===== config.mk =====
export PLATFORM = asap7
export DESIGN_NAME = booth_multiplicador_flat
export DESIGN_NICKNAME = d
export VERILOG_FILES = /design/src/rtl/booth_multiplicador_pkg.sv /design/src/rtl/booth_multiplicador_if.sv /design/src/rtl/booth_multiplicador_recode.sv /design/src/rtl/booth_multiplicador.sv /design/src/flat_wrapper.sv
export SDC_FILE = /design/constraint.sdc
export NUM_CORES = 1
export LEC_CHECK = 0
export CAP_MARGIN = 20
export CORE_MARGIN = 2
export CORE_UTILIZATION = 40
export CORNER = BC
export CTS_CLUSTER_SIZE = 12
export DETAILED_ROUTE_END_ITERATION = 7
export DONT_BUFFER_PORTS = 1
export HOLD_SLACK_MARGIN = 2.0
export PLACE_DENSITY_LB_ADDON = 0.05
export SLEW_MARGIN = 20
export SYNTH_ARGS = -nofsm -noshare
export SYNTH_HDL_FRONTEND = slang
export SYNTH_SLANG_ARGS = --single-unit

===== constraint.sdc =====
# times in ps, capacitances in fF
create_clock -name Clk -period 560 [get_ports Clk]
set_input_delay 56 -clock Clk [delete_from_list [all_inputs] [get_ports Clk]]
set_output_delay 56 -clock Clk [all_outputs]
set_load 5 [all_outputs]

===== src/rtl/booth_multiplicador_pkg.sv =====
// Shared types and helpers for the radix-4 Booth multiplier.
package mul_pkg;

  typedef enum logic [1:0] {
    IDLE = 2'b00,
    CALC = 2'b01,
    DONE = 2'b10
  } state_t;

  typedef enum logic [2:0] {
    D_ZERO = 3'd0,
    D_POS1 = 3'd1,
    D_POS2 = 3'd2,
    D_NEG1 = 3'd3,
    D_NEG2 = 3'd4
  } booth_digit_t;

  // One iteration per pair of bits of the (width+2)-bit extended multiplier.
  function automatic int steps_for(input int width);
    return (width + 2) / 2;
  endfunction

  // Window is {q[i+1], q[i], q[i-1]}.
  function automatic booth_digit_t decode_digit(input logic [2:0] window);
    booth_digit_t d;
    case (window)
      3'b001, 3'b010: d = D_POS1;
      3'b011:         d = D_POS2;
      3'b100:         d = D_NEG2;
      3'b101, 3'b110: d = D_NEG1;
      default:        d = D_ZERO;
    endcase
    return d;
  endfunction

endpackage


===== src/rtl/booth_multiplicador_if.sv =====
// Request/response bundle between CPU control and the multiplier.
interface booth_multiplicador_if #(
  parameter int WIDTH = 16
);
  logic                   Start;
  logic                   Signed;
  logic [WIDTH-1:0]       Multiplicando;
  logic [WIDTH-1:0]       Multiplicador;
  logic                   Busy;
  logic                   Done;
  logic [2*WIDTH-1:0]     Produto;

  modport master (
    output Start, Signed, Multiplicando, Multiplicador,
    input  Busy, Done, Produto
  );

  modport slave (
    input  Start, Signed, Multiplicando, Multiplicador,
    output Busy, Done, Produto
  );
endinterface


===== src/rtl/booth_multiplicador_recode.sv =====
// Radix-4 Booth recoder: selects 0, +-M or +-2M as a (WIDTH+3)-bit addend.
module booth_recode
  import mul_pkg::*;
#(
  parameter int WIDTH = 16
) (
  input  logic [2:0]       i_window,
  input  logic [WIDTH+1:0] i_mcand,
  output logic [WIDTH+2:0] o_addend
);

  localparam logic [WIDTH+2:0] LP_ONE = {{(WIDTH+2){1'b0}}, 1'b1};

  booth_digit_t     w_digit;
  logic [WIDTH+2:0] w_m;
  logic [WIDTH+2:0] w_m2;

  assign w_digit = decode_digit(i_window);
  assign w_m     = {i_mcand[WIDTH+1], i_mcand};
  assign w_m2    = {i_mcand, 1'b0};

  // Pick the partial-product addend; negatives as one's complement plus one.
  always_comb begin
    o_addend = '0;
    case (w_digit)
      D_POS1:  o_addend = w_m;
      D_POS2:  o_addend = w_m2;
      D_NEG1:  o_addend = ~w_m + LP_ONE;
      D_NEG2:  o_addend = ~w_m2 + LP_ONE;
      default: o_addend = '0;
    endcase
  end

endmodule


===== src/rtl/booth_multiplicador.sv =====
// Sequential radix-4 Booth multiplier, signed/unsigned, Start/Busy/Done.
// state | meaning
// IDLE  | waiting for Start
// CALC  | one Booth step per cycle, STEPS cycles
// DONE  | Produto valid, Done pulse; Start here chains the next operation
module booth_multiplicador
  import mul_pkg::*;
#(
  parameter int WIDTH = 16
) (
  input  logic                 Clk,
  input  logic                 Reset,
  booth_multiplicador_if.slave bus
);

  localparam int STEPS = steps_for(WIDTH);
  localparam int CW    = $clog2(STEPS);
  localparam logic [CW-1:0] CNT_LAST = CW'(STEPS - 1);
  localparam logic [CW-1:0] CNT_ONE  = CW'(1);

  if (WIDTH < 4 || (WIDTH % 2) != 0) begin : g_bad_width
    $fatal(1, "booth_multiplicador: WIDTH must be even and >= 4");
  end

  state_t             r_state;
  state_t             w_state_nxt;
  logic               w_accept;
  logic               w_step;
  logic               w_last;
  logic [WIDTH+1:0]   r_mcand;
  logic [WIDTH+1:0]   r_acc;
  logic [WIDTH+2:0]   r_mplr;
  logic [CW-1:0]      r_cnt;
  logic [2*WIDTH-1:0] r_prod;
  logic [WIDTH+1:0]   w_mcand_ext;
  logic [WIDTH+1:0]   w_mplr_ext;
  logic [WIDTH+2:0]   w_addend;
  logic [WIDTH+2:0]   w_sum;
  logic [WIDTH+1:0]   w_acc_nxt;
  logic [WIDTH+2:0]   w_mplr_nxt;

  assign w_mcand_ext = {{2{bus.Signed & bus.Multiplicando[WIDTH-1]}}, bus.Multiplicando};
  assign w_mplr_ext  = {{2{bus.Signed & bus.Multiplicador[WIDTH-1]}}, bus.Multiplicador};

  booth_recode #(.WIDTH(WIDTH)) u_recode (
    .i_window (r_mplr[2:0]),
    .i_mcand  (r_mcand),
    .o_addend (w_addend)
  );

  // Guard bit keeps +-2M from overflowing; after the 2-bit shift it is redundant.
  assign w_sum      = {r_acc[WIDTH+1], r_acc} + w_addend;
  assign w_acc_nxt  = {w_sum[WIDTH+2], w_sum[WIDTH+2:2]};
  assign w_mplr_nxt = {w_sum[1:0], r_mplr[WIDTH+2:2]};

  // State register.
  always_ff @(posedge Clk or negedge Reset) begin
    if (!Reset) r_state <= IDLE;
    else        r_state <= w_state_nxt;
  end

  // Next-state and datapath strobes.
  always_comb begin
    w_state_nxt = r_state;
    w_accept    = 1'b0;
    w_step      = 1'b0;
    w_last      = 1'b0;
    case (r_state)
      IDLE: begin
        if (bus.Start) begin
          w_accept    = 1'b1;
          w_state_nxt = CALC;
        end
      end
      CALC: begin
        w_step = 1'b1;
        if (r_cnt == CNT_LAST) begin
          w_last      = 1'b1;
          w_state_nxt = DONE;
        end
      end
      DONE: begin
        if (bus.Start) begin
          w_accept    = 1'b1;
          w_state_nxt = CALC;
        end else begin
          w_state_nxt = IDLE;
        end
      end
      default: w_state_nxt = IDLE;
    endcase
  end

  // Operand latch, Booth step/shift, and result capture on the final step.
  always_ff @(posedge Clk or negedge Reset) begin
    if (!Reset) begin
      r_mcand <= '0;
      r_acc   <= '0;
      r_mplr  <= '0;
      r_cnt   <= '0;
      r_prod  <= '0;
    end else if (w_accept) begin
      r_mcand <= w_mcand_ext;
      r_acc   <= '0;
      r_mplr  <= {w_mplr_ext, 1'b0};
      r_cnt   <= '0;
    end else if (w_step) begin
      r_acc  <= w_acc_nxt;
      r_mplr <= w_mplr_nxt;
      r_cnt  <= r_cnt + CNT_ONE;
      if (w_last) r_prod <= {w_acc_nxt[WIDTH-3:0], w_mplr_nxt[WIDTH+2:1]};
    end
  end

  assign bus.Busy    = (r_state == CALC);
  assign bus.Done    = (r_state == DONE);
  assign bus.Produto = r_prod;

endmodule

===== src/flat_wrapper.sv =====
// flat-port wrapper written by rule: the top's interface ports become plain ports
module booth_multiplicador_flat import mul_pkg::*;
#(
  parameter int WIDTH = 16
)
  (Clk, Reset, bus_Start, bus_Signed, bus_Multiplicando, bus_Multiplicador, bus_Busy, bus_Done, bus_Produto);
  booth_multiplicador_if #(.WIDTH(WIDTH)) bus_i ();
  input  logic Clk;
  input  logic Reset;
  input wire logic [$bits(bus_i.Start)-1:0] bus_Start;
  input wire logic [$bits(bus_i.Signed)-1:0] bus_Signed;
  input wire logic [$bits(bus_i.Multiplicando)-1:0] bus_Multiplicando;
  input wire logic [$bits(bus_i.Multiplicador)-1:0] bus_Multiplicador;
  output wire logic [$bits(bus_i.Busy)-1:0] bus_Busy;
  output wire logic [$bits(bus_i.Done)-1:0] bus_Done;
  output wire logic [$bits(bus_i.Produto)-1:0] bus_Produto;
  assign bus_i.Start = bus_Start;
  assign bus_i.Signed = bus_Signed;
  assign bus_i.Multiplicando = bus_Multiplicando;
  assign bus_i.Multiplicador = bus_Multiplicador;
  assign bus_Busy = bus_i.Busy;
  assign bus_Done = bus_i.Done;
  assign bus_Produto = bus_i.Produto;
  booth_multiplicador #(.WIDTH(WIDTH)) u_core (.Clk(Clk), .Reset(Reset), .bus(bus_i));
endmodule

---- Word level (Yosys, flattened, before mapping) ----
Cells that the tools add are included.
storage, ports and cells
  word-level logic and storage cells ...... 54
  flip-flop bits (word level) ............. 92
cells by class
  bitwise operators ....................... 5
  equal/unequal tests ..................... 15
  reductions and logical operators ........ 7
  $add $sub $neg .......................... 4
  mux-type cells .......................... 17
operators with widths
  kind                                                   count
  case mux 19 bit (4 select lines)                       1
  adder 19 x 1 -> 19 bit, second input constant          2
  two-way mux 19 bit                                     2
  NOT 19 bit                                             2
  two-way mux 18 bit                                     2
  adder 19 bit                                           1
  equality test 3 x 2 -> 1 bit, second input constant    4
  equality test 3 bit, second input constant             4
  case mux 3 bit (4 select lines)                        1
  two-way mux 4 bit                                      2
  equality test 3 x 1 -> 1 bit, second input constant    2
  two-way mux 1 bit                                      6
  case mux 2 bit (3 select lines)                        1
  OR reduction 2 bit                                     3
  adder 4 x 1 -> 4 bit, second input constant            1
  equality test 4 bit, second input constant             1
  two-way mux 2 bit                                      2
  AND reduction 3 bit                                    1
  bitwise AND 1 bit                                      2
  equality test 2 x 1 -> 1 bit, second input constant    1
  equality test 2 bit, second input constant             1
  logical NOT 2 bit                                      1
  inequality test 2 x 1 -> 1 bit, second input constant  1
  inequality test 2 bit, second input constant           1
  3 further kinds                                        3

---- Depth between registers and ports, before layout ----
Gate-level depths: netlist of the first run.
  depth in word-level cells ............... 8
  depth in mapped cells ................... 14
  depth with buffers taken out ............ 12

---- Modules after synthesis ----
Synthesis of the first run repeated with hierarchy kept, for this count alone.
unflattened totals
  cell total of the unflattened synthesis .. 670
  area total of the unflattened synthesis .. 90.061 um^2
modules (own cells, without submodules)
  module               area each (um^2)  instances  cells each
  booth_multiplicador  73.060            1          510
  booth_recode         17.000            1          160

---- Worst setup path before layout of the first run ----
No wires, ideal clock.
  kind .................................... reg2reg
  start point ............................. register u_core.r_mplr[1]
  end point ............................... register u_core.r_acc[12]
  path slack .............................. 214.9 ps
  period minus slack after synthesis ...... 345.1 ps
  arrival ................................. 330.1 ps
  stages on the path, launching flop included .. 14
  cells stage by stage .................... DFFASRHQNx1 XNOR2x2 BUFx2 OR3x1 AND3x1 INVx1 FAx1 MAJx2 MAJx2 OA211x2 OA31x2 OA21x2 XOR2x2 AO32x1
on the way
  longest elaborated chain between the ends .. 8
ends and longest elaborated chain
  item                                         RTL line                          source
  from (decl)                                  booth_multiplicador.sv:32         logic [WIDTH+2:0] r_mplr;
  from (signal assigned)                       booth_multiplicador.sv:105        r_mplr <= {w_mplr_ext, 1'b0};
  from (signal assigned)                       booth_multiplicador.sv:109        r_mplr <= w_mplr_nxt;
  equality test 3 bit (tied with other cells)  booth_multiplicador_pkg.sv:26     case (window)
  OR reduction 2 bit                           booth_multiplicador_pkg.sv:26
  case mux 3 bit (4 select lines) *            booth_multiplicador_pkg.sv:26
  equality test 3 bit (tied with other cells)  booth_multiplicador_recode.sv:25  case (w_digit)
  case mux 19 bit (4 select lines) *           booth_multiplicador_recode.sv:25
  adder 19 bit *                               booth_multiplicador.sv:52         assign w_sum = {r_acc[WIDTH+1], r_acc} + w_addend;
  two-way mux 18 bit *                         booth_multiplicador.sv:107        end else if (w_step) begin
  two-way mux 18 bit *                         booth_multiplicador.sv:102        end else if (w_accept) begin
  to (signal assigned)                         booth_multiplicador.sv:108        r_acc <= w_acc_nxt;
  to (decl)                                    booth_multiplicador.sv:31         logic [WIDTH+1:0] r_acc;
Mark *: on every way between the ends. The rest lies on a longest branch, timed or not. The select of a mux whose other input is x is not followed.
A chain may end at the register's enable or synchronous reset.

---- Final worst setup path of the first run ----
  start point ............................. register u_core.r_mplr[0]
  end point ............................... register u_core.r_acc[12]
The elaborated chain is that of the path after synthesis.

==> results of run 1 <==
[logic make-up after synthesis]
logic type                 Yosys count
adders and majority gates           20
buffers and inverters              140
AOI/OAI and AO/OA                  217
and+or+nand+nor                    172
xor gates and xnor gates            45
other                                1
DFF                                 91
[synthesized netlist by cell type]
| library cell | count |
|---|---|
| AND4x1 | 17 |
| AOI211x1 | 2 |
| XNOR2x1 | 2 |
| AOI221x1 | 7 |
| OR2x2 | 14 |
| MAJx2 | 19 |
| NOR3x1 | 2 |
| BUFx4 | 1 |
| INVx2 | 1 |
| BUFx2 | 40 |
| BUFx3 | 4 |
| AND5x1 | 4 |
| AND5x2 | 2 |
| NOR2x1 | 15 |
| FAx1 | 1 |
| INVx1 | 90 |
| OA211x2 | 6 |
| XOR2x2 | 5 |
| AO22x1 | 3 |
| AND3x1 | 38 |
| AO211x2 | 2 |
| OA21x2 | 45 |
| AO221x1 | 5 |
| AOI21x1 | 6 |
| OA221x2 | 3 |
| AO21x2 | 1 |
| AO32x1 | 34 |
| AND2x2 | 24 |
| NOR2x2 | 1 |
| DFFASRHQNx1 | 91 |
| OR4x1 | 13 |
| NAND3x1 | 4 |
| XNOR2x2 | 38 |
| BUFx6f | 4 |
| NAND2x1 | 23 |
| AO21x1 | 87 |
| OAI21x1 | 9 |
| OR3x1 | 15 |
| OAI22x1 | 4 |
| OA31x2 | 2 |
| TIEHIx1 | 1 |
| AOI22x1 | 1 |
[routing by layer]
layer / vias up / GRT usage, %
M1: 2432 / -
M2: 3774 / 16.8
M3: 385 / 12.9
M4: 50 / 2.11
M5: 0 / 1.83
M6: 0 / 0
M7: - / 0
[flip-flops by register name, summed over array words and instances (netlist names)]
name                count
u_core.r_cnt            4
u_core.r_acc           17
u_core.r_mplr          19
u_core.r_mcand         17
u_core.r_state          2
u_core.bus.Produto     32
[worst max-delay path, cell delays in order, from the launching register on]
cell         delay, ps
DFFASRHQNx1         82
XNOR2x2             52
OR3x1               26
AND3x1              16
INVx1               10
FAx1                21
MAJx2               28
MAJx2               23
OA211x2             27
OA31x2              21
OA21x2              22
XOR2x2              26
AO32x1              18
[stage by stage]
step           instance area [µm²]  worst slack, ps
3_3_place_gp                  96.4              183
2_1_floorplan                 96.8              215
6_report                      99.3              172
4_1_cts                       99.3              174
5_1_grt                       99.3              161
3_5_place_dp                  96.4              178
[cell type report]
| cell class | instances | area share (%) |
|---|---|---|
| tap | 110 | 3.23 |
| tie | 91 | 4.01 |
| clock inverter | 7 | 1.63 |
| multi-input combinational | 454 | 50.8 |
| inverter | 91 | 4.02 |
| clock buffer | 9 | 0.925 |
| sequential | 91 | 34.7 |
| timing repair buffer | 7 | 0.675 |
[how the worst min path moves through the flow]
stage	startpoint	endpoint	slack, ps	cells past startpoint
2_1_floorplan	Reset	u_core.bus.Produto[0]	39	0
3_3_place_gp	u_core.r_acc[15]	u_core.r_acc[15]	47	1
3_5_place_dp	u_core.r_acc[15]	u_core.r_acc[15]	46	1
4_1_cts	bus_Multiplicando[11]	u_core.r_mcand[11]	10	2
5_1_grt	Reset	u_core.bus.Produto[27]	3	1
6_report	Reset	u_core.bus.Produto[27]	4	1
[timing repair]
item / 4_1_cts / 5_1_grt
endpoints found under the hold margin: 93 / 0
setup endpoints to repair: 0 / 0
setup buffers: 0 / 0
hold buffers: 3 / 0
==> metrics, run 1 <==
outcome completed; drt pass-1 iters 4; port bufs 0; Final Hold Vio Count 0; CTS Sinks 91; wire length on M4 194 µm; gpl congestion 0.573; Worst Path Arrival 425 ps; detailed-route DRC error count 0; fin crit share 69.2%; vias 6641; pin count of the biggest net entering global routing 92; flops & latches, synth 91; fmax 2.58 GHz; post-synthesis sequential area ratio 37.1%; WL final 2.16 mm; most frequent cells in the layout DFFASRHQNx1 (91), TIEHIx1 (91), INVx1 (90); cell area after synthesis 92.9 µm²; syn avg cell area 0.135 µm²; Std-Cell Rows 55; Longest Clk Path Bufs 2; adder-cell area share of the yosys netlist 2.90%; Core ar. 225 µm²; Simple-Gate Fraction of Synth Area 17.8%; Final min period 388 ps; die area 370 µm²; Synth area leaders DFFASRHQNx1 (37%), AO21x1 (8.2%), XNOR2x2 (6.6%), OA21x2 (4.9%), AO32x1 (4.3%); register area 34.5 µm²; first-pass GRT wire length 3.26 mm; XOR/XNOR Fraction of Synth Area 7.80%; Multi-input gate area 50.4 µm²; Root Driver BUFx4; CP Capture Type flip-flop; critical path startpoint u_core.r_mplr[0]; Fill cells 1203; max cap viols 0; # diodes 0; final setup fails 0; actual slew at the worst max-slew pin 224 ps; R2R Setup Slk 172 ps; H-tree Lvls 3; RSZ-0062 raised after global routing false; iteration-0 DRC count of the detailed router 156; Routed Antenna Nets 0; critical path class reg -> reg; Yosys top cell by area DFFASRHQNx1; Starting Density 41.2%; R2R Path Start u_core.r_mplr[0]; DR vias/cell 7.72; Setup TNS Final 0 ps; DIE WIDTH 19.2 µm; Clock Latency Late Sink 52 ps; complex-gate fraction of the synthesized area 25.8%; share of cells above drive strength 1 24.8%; cells after synthesis 686; Worst EP required 597 ps; vias in the first global route 5821; Yosys cell types 42; Slew Limit Fails 0; HPWL after DPL 1.56 mm; reg-to-reg endpoint u_core.r_acc[12]; GR Overflow Total 0; DR WL/cell 2.51 µm; R2R depth 12; smallest hold slack 4.10 ps; I/O pin cnt 70; fin nets 782; Global Route Usage Sum 6.86%; maximum net fanout on the critical path 14; Slew headroom 30.1%; final cell count without fillers 860; WL M2 910 µm; final core utilization 44.1%; CTS clk-pin slew, worst paths 23 ps; Synth top area share 37.1%; top sig layer M5; Worst setup SP type flip-flop; placed insts 841; synth warn 1; Final Skew 5.07 ps; CTS tree done; M3 Wirelength 983 µm; combinational family with the most area after synthesis compound AO/OA/AOI/OAI gates; crit path to u_core.r_acc[12]; die span in y 19.2 µm; min-delay worst type in -> async; CTS buffer count 9; Layout area overhead 6.89%
Power of run 1 is not shown: default switching activity piles up to over one toggle a cycle in this logic, so the estimate is an artifact.
==> inputs of run 2 (changes only) <==
--- a/config.mk
+++ b/config.mk
@@ -5,6 +5,7 @@
 export SDC_FILE = /design/constraint.sdc
 export NUM_CORES = 1
 export LEC_CHECK = 0
+export ABC_AREA = 1
 export CAP_MARGIN = 20
 export CORE_MARGIN = 2
 export CORE_UTILIZATION = 40
==> constraint.sdc (replaced) <==
# times in ps, capacitances in fF
create_clock -name Clk -period 345 [get_ports Clk]
set_input_delay 34.5 -clock Clk [delete_from_list [all_inputs] [get_ports Clk]]
set_output_delay 34.5 -clock Clk [all_outputs]
set_load 5 [all_outputs]
==> metrics, run 2 <==
Worst Path Arrival 374 ps (-51 ps); most common cell after layout, fill and taps aside INVx1; Longest Clk Path Bufs 2 (unchanged); critical path cell sequence NAND2x2, NOR2x2, NAND2x1, NOR2x2, NAND2x2, NOR2x1, NAND3x1, AOI21x1, OAI21x1, NAND2x2, NOR2x1, NAND2x1, OAI21x1, NOR2x1, AND2x2, OAI21x1; wire length on M4 147 µm (-24%); # diodes 0 (unchanged); min-delay worst type in -> reg; async set or reset register ratio after synthesis 100% (unchanged); top-count cell post-synth INVx1; GR Overflow Total 0 (unchanged); M3 Wirelength 907 µm (-7.7%); Slew headroom 42.1% (+12 points); H-tree Lvls 3 (unchanged); Global Route Usage Sum 6.60% (-0.26 points); drt pass-1 iters 4 (unchanged); Synth Flop Type DFFASRHQNx1; die area 389 µm² (+5.1%); flops & latches, synth 91 (unchanged); cell area after synthesis 98.9 µm² (+6.5%); Worst EP required 382 ps (-215 ps); die span in y 19.7 µm (+2.5%); share of cells above drive strength 1 19.7% (-5.1 points); DIE WIDTH 19.7 µm (+2.5%); CP Capture Type flip-flop; WL M2 989 µm (+8.7%); outcome completed; max cap viols 0 (unchanged); Starting Density 41.0% (-0.18 points); maximum net fanout on the critical path 5 (-9); gpl congestion 0.559 (-2.4%); DR WL/cell 2.00 µm (-20%); critical path class reg -> reg; Critical-path top delay cell DFFASRHQNx1; Worst setup SP type flip-flop; fin nets 970 (+24%); synth warn 1 (unchanged); final cell count without fillers 1051 (+22%); Layout area overhead 13.9%; port bufs 0 (unchanged); placed insts 971 (+15%); CTS clk-pin slew, worst paths 23 ps (about the same); fmax 2.97 GHz (+15%); WL final 2.10 mm (-2.6%); fin crit share 97.6% (+28 points); Fill cells 1310 (+8.9%); Final min period 337 ps (-51.0 ps); iteration-0 DRC count of the detailed router 153 (-1.9%); Largest register FFs 32 (unchanged); CTS Sinks 91 (unchanged); most frequent cells in the layout INVx1 (138), DFFASRHQNx1 (91), TIEHIx1 (91); vias in the first global route 6285 (+8.0%); actual slew at the worst max-slew pin 185 ps (-38.6 ps); CTS buffer count 9 (unchanged); Final Hold Vio Count 0 (unchanged); pin count of the biggest net entering global routing 92 (unchanged); first-pass GRT wire length 3.36 mm (+3.0%); HPWL after DPL 1.67 mm (+7.5%); syn avg cell area 0.128 µm² (-5.5%); Synth area leaders DFFASRHQNx1 (35%), NOR2x1 (7.6%), OAI21x1 (7.3%), NAND2x1 (6.9%), INVx1 (6.1%); Routed Antenna Nets 0 (unchanged); Slew Limit Fails 0 (unchanged); top post-synthesis cells by count INVx1 (139), DFFASRHQNx1 (91), NOR2x1 (86); final setup fails 0 (unchanged); CTS tree done; I/O pin cnt 70 (unchanged); detailed-route DRC error count 0 (unchanged); DR vias/cell 6.54 (-15%); Yosys cell types 33 (-21%); Root Driver BUFx4; smallest hold slack 4.62 ps (+0.518 ps); cells after synthesis 773 (+13%); Std-Cell Rows 57 (+3.6%); Final Skew 4.49 ps (-0.576 ps); vias 6877 (+3.6%); Clock Latency Late Sink 51 ps (-2 ps); Critical Path Max Stage Delay 55 ps (-27 ps); RSZ-0062 raised after global routing true; post-synthesis sequential area ratio 34.9% (-2.3 points); Core ar. 241 µm² (+7.0%); Yosys top cell by area DFFASRHQNx1; Synth top area share 34.9% (-2.3 points)
==> run 2: cell families (layout without fill, tap and decap cells) <==
family	after synthesis	in the layout	share of synthesized area, %
compound gates	209	209	23.8
flops	91	91	34.9
xor+xnor	32	32	5.20
fa+ha+maj	2	2	0.339
buf+inv	175	249	9.01
simple gates	263	263	26.8
other cells	1	91	0.0442
==> run 2: final timing paths <==
| check | startpoint | to | slack, ps | cells past startpoint |
|---|---|---|---|---|
| setup / recovery | u_core.r_mcand[1] | u_core.r_acc[15] | 8 | 16 |
| hold / removal | bus_Multiplicando[11] | u_core.r_mcand[11] | 5 | 3 |
| setup reg to reg | u_core.r_mcand[1] | u_core.r_acc[15] | 8 | 16 |
| hold reg to reg | u_core.r_mplr[17] | u_core.r_mplr[17] | 40 | 1 |
| max in group asynchronous | Reset | u_core.r_mplr[0] | 275 | 3 |
| min in group asynchronous | Reset | u_core.bus.Produto[31] | 7 | 3 |
==> run 2: repair_timing <==
action,CTS,global route
setup endpoints to repair,0,6
hold buffers,62,2
hold endpoints to repair,125,4
setup buffers,0,1
==> run 2: area by class of cell <==
class,count,area [µm²],area share [%]
multi-input combinational,506,55.5,49.3
sequential,91,34.5,30.6
inverter,142,6.27,5.56
tap,114,3.32,2.95
tie,91,3.98,3.53
clock buffer,9,0.919,0.815
clock inverter,6,0.831,0.738
timing repair buffer,92,7.33,6.51
==> run 2: per-layer routing <==
metal	vias up	global-route usage [%]	part of all wire [%]
M1	2720	-	-
M2	3831	17.7	47
M3	281	11.6	43
M4	45	1.86	7.0
M5	0	1.23	2.7
M6	0	0	0
M7	-	0	0
==> run 2: per-stage QoR <==
stage | setup WS (ps) | setup TNS [ps] | utilization [%] | area, µm²
floorplan | 22.9 | 0 | - | 103
global placement | 17.8 | 0 | 44.0 | 106
detailed placement | 12.4 | 0 | 44.0 | 106
CTS | 9.20 | 0 | 46.6 | 112
global route | -1.06 | -1.06 | 46.8 | 113
finish | 8.35 | 0 | 46.8 | 113
==> run 2: worst max-delay path: cells and delay by family (launching register included) <==
| family | cells | cell delay [ps] |
|---|---|---|
| simple gates | 12 | 209 |
| compound gates | 4 | 54 |
| flops | 1 | 55 |
Power of run 2 is left out for the same reason.
==> inputs of run 3 (changes only) <==
==> constraint.sdc (replaced) <==
# times in ps, capacitances in fF
create_clock -name Clk -period 410 [get_ports Clk]
set_input_delay 41 -clock Clk [delete_from_list [all_inputs] [get_ports Clk]]
set_output_delay 41 -clock Clk [all_outputs]
set_load 5 [all_outputs]
==> metrics, run 3 (synthesis results as in run 2) <==
outcome completed; Starting Density 41.0% (unchanged); die area 389 µm² (unchanged); Worst setup SP type flip-flop; hold_buf cts 46 (-26%); Layout area overhead 11.9%; placed insts 954 (-1.8%); Setup TNS Final 0 ps (unchanged); Final Skew 4.96 ps (+0.464 ps); Global Route Usage Sum 6.62% (+0.021 points); Core ar. 241 µm² (unchanged); pin count of the biggest net entering global routing 92 (unchanged); I/O pin cnt 70 (unchanged); WL final 2.12 mm (+1.1%); CP Capture Type flip-flop; final cell count without fillers 1024 (-2.6%); Post CTS Setup Buffer Count 0 (unchanged); CTS Sinks 91 (unchanged); gr busiest metal M2; drt pass-1 iters 4 (unchanged); # diodes 0 (unchanged); min-delay worst type in -> reg; max cap viols 0 (unchanged); share of cells above drive strength 1 17.3% (-2.5 points); fin nets 942 (-2.9%); vias in the first global route 6190 (-1.5%); most common cell after layout, fill and taps aside INVx1; Worst Path Arrival 390 ps (+16 ps); CTS buffer count 9 (unchanged); CP delay by family, top simple AND/OR/NAND/NOR gates; iteration-0 DRC count of the detailed router 179 (+17%); fmax 2.84 GHz (-4.5%); Fill cells 1286 (-1.8%); most frequent cells in the layout INVx1 (139), DFFASRHQNx1 (91), TIEHIx1 (91); Largest register FFs 32 (unchanged); Final min period 353 ps (+15.9 ps); GRT M3 Usage 11.7% (+0.069 points); maximum net fanout on the critical path 7 (+2); GR Overflow Total 0 (unchanged); R2R Setup Slk 57 ps (+49 ps); first-pass GRT wire length 3.34 mm (-0.68%); critical path cell sequence NAND2x1, NOR2x2, NAND2x2, NOR2x2, NAND2x1, OAI21x1, AOI21x1, NOR2x1, XOR2x2, NAND2x1, INVx1, NAND2x1, OAI21x1, NOR2x1, AND2x2, OAI21x1; Root Driver BUFx4; Slew Limit Fails 0 (unchanged); Routed Antenna Nets 0 (unchanged); DIE WIDTH 19.7 µm (unchanged); die span in y 19.7 µm (unchanged); Clock Latency Late Sink 51 ps (about the same); CTS clk-pin slew, worst paths 22 ps (about the same); Final Hold Vio Count 0 (unchanged); actual slew at the worst max-slew pin 200 ps (+15.0 ps); Critical-path top delay cell DFFASRHQNx1; vias 6898 (+0.31%); fin crit share 86.0% (-12 points); port bufs 0 (unchanged); critical path class reg -> reg; final setup fails 0 (unchanged); Critical Path Max Stage Delay 66 ps (+11 ps); H-tree Lvls 3 (unchanged); DR vias/cell 6.74 (+3.0%); RSZ-0062 raised after global routing false; DR WL/cell 2.07 µm (+3.8%); CP bufs+invs 1 (+1); GR M4 Demand/Resource 1.63% (-0.23 points); Slew headroom 37.4% (-4.7 points); Longest Clk Path Bufs 2 (unchanged); M2 usage 17.6% (-0.036 points); gpl congestion 0.570 (+2.1%); Std-Cell Rows 57 (unchanged); CTS tree done; most frequent CP cell NAND2x1; Worst EP required 447 ps (+65 ps); HPWL after DPL 1.65 mm (-1.3%); detailed-route DRC error count 0 (unchanged)
[run 3: cell types whose count changed in the layout (fill, tap and decap cells not counted)]
cell,before,now
BUFx3,26,10
INVx1,138,139
CKINVDCx5p33,0,1
INVx4,2,1
BUFx2,63,54
INVx2,4,3
INVx5,3,1
BUFx6f,2,0
INVx3,0,1
BUFx12,0,1
[run 3: per-layer routing]
metal,vias to the layer above,wire [µm]
M6,0,0
M2,3890,980
M5,0,60
M3,294,909
M4,49,174
M7,-,0
M1,2665,-
[run 3: area by class of cell]
cell class / instances / area, µm² / share of cell area [%]
Multi-Input combinational cell: 506 / 55.5 / 50.2
Sequential cell: 91 / 34.5 / 31.2
Inverter: 142 / 6.25 / 5.65
Timing Repair Buffer: 64 / 4.91 / 4.44
Tie cell: 91 / 3.98 / 3.60
Tap cell: 114 / 3.32 / 3.00
Clock buffer: 11 / 1.22 / 1.11
Clock inverter: 5 / 0.933 / 0.843
[run 3: path summary, 6_finish.rpt]
| path | end | cells after the start | from |
|---|---|---|---|
| setup / recovery | u_core.r_acc[15] | 16 | u_core.r_mcand[4] |
| hold / removal | u_core.r_mplr[14] | 2 | bus_Multiplicador[13] |
| setup reg to reg | u_core.r_acc[15] | 16 | u_core.r_mcand[4] |
| hold reg to reg | u_core.r_mplr[17] | 1 | u_core.r_mplr[17] |
| max in group asynchronous | u_core.r_mplr[0] | 2 | Reset |
| min in group asynchronous | u_core.bus.Produto[31] | 2 | Reset |
[run 3: metrics by stage]
step	area (µm²)	util [%]	setup slack [ps]	hold slack [ps]
2_1_floorplan	103	-	87.9	24.1
3_3_place_gp	104	43.3	61.7	32.0
3_5_place_dp	104	43.3	60.6	32.2
4_1_cts	110	45.7	57.4	2.04
5_1_grt	111	45.9	42.0	2.08
6_report	111	45.9	57.4	6.14
[run 3: worst reg2reg max path, stage by stage (launching register included)]
cell and delay [ps]:
DFFASRHQNx1 66, NAND2x1 30, NOR2x2 17, NAND2x2 22
NOR2x2 22, NAND2x1 18, OAI21x1 15, AOI21x1 18
NOR2x1 16, XOR2x2 32, NAND2x1 12, INVx1 14
NAND2x1 12, OAI21x1 12, NOR2x1 11, AND2x2 18
OAI21x1 8
Power of run 3 is left out for the same reason.
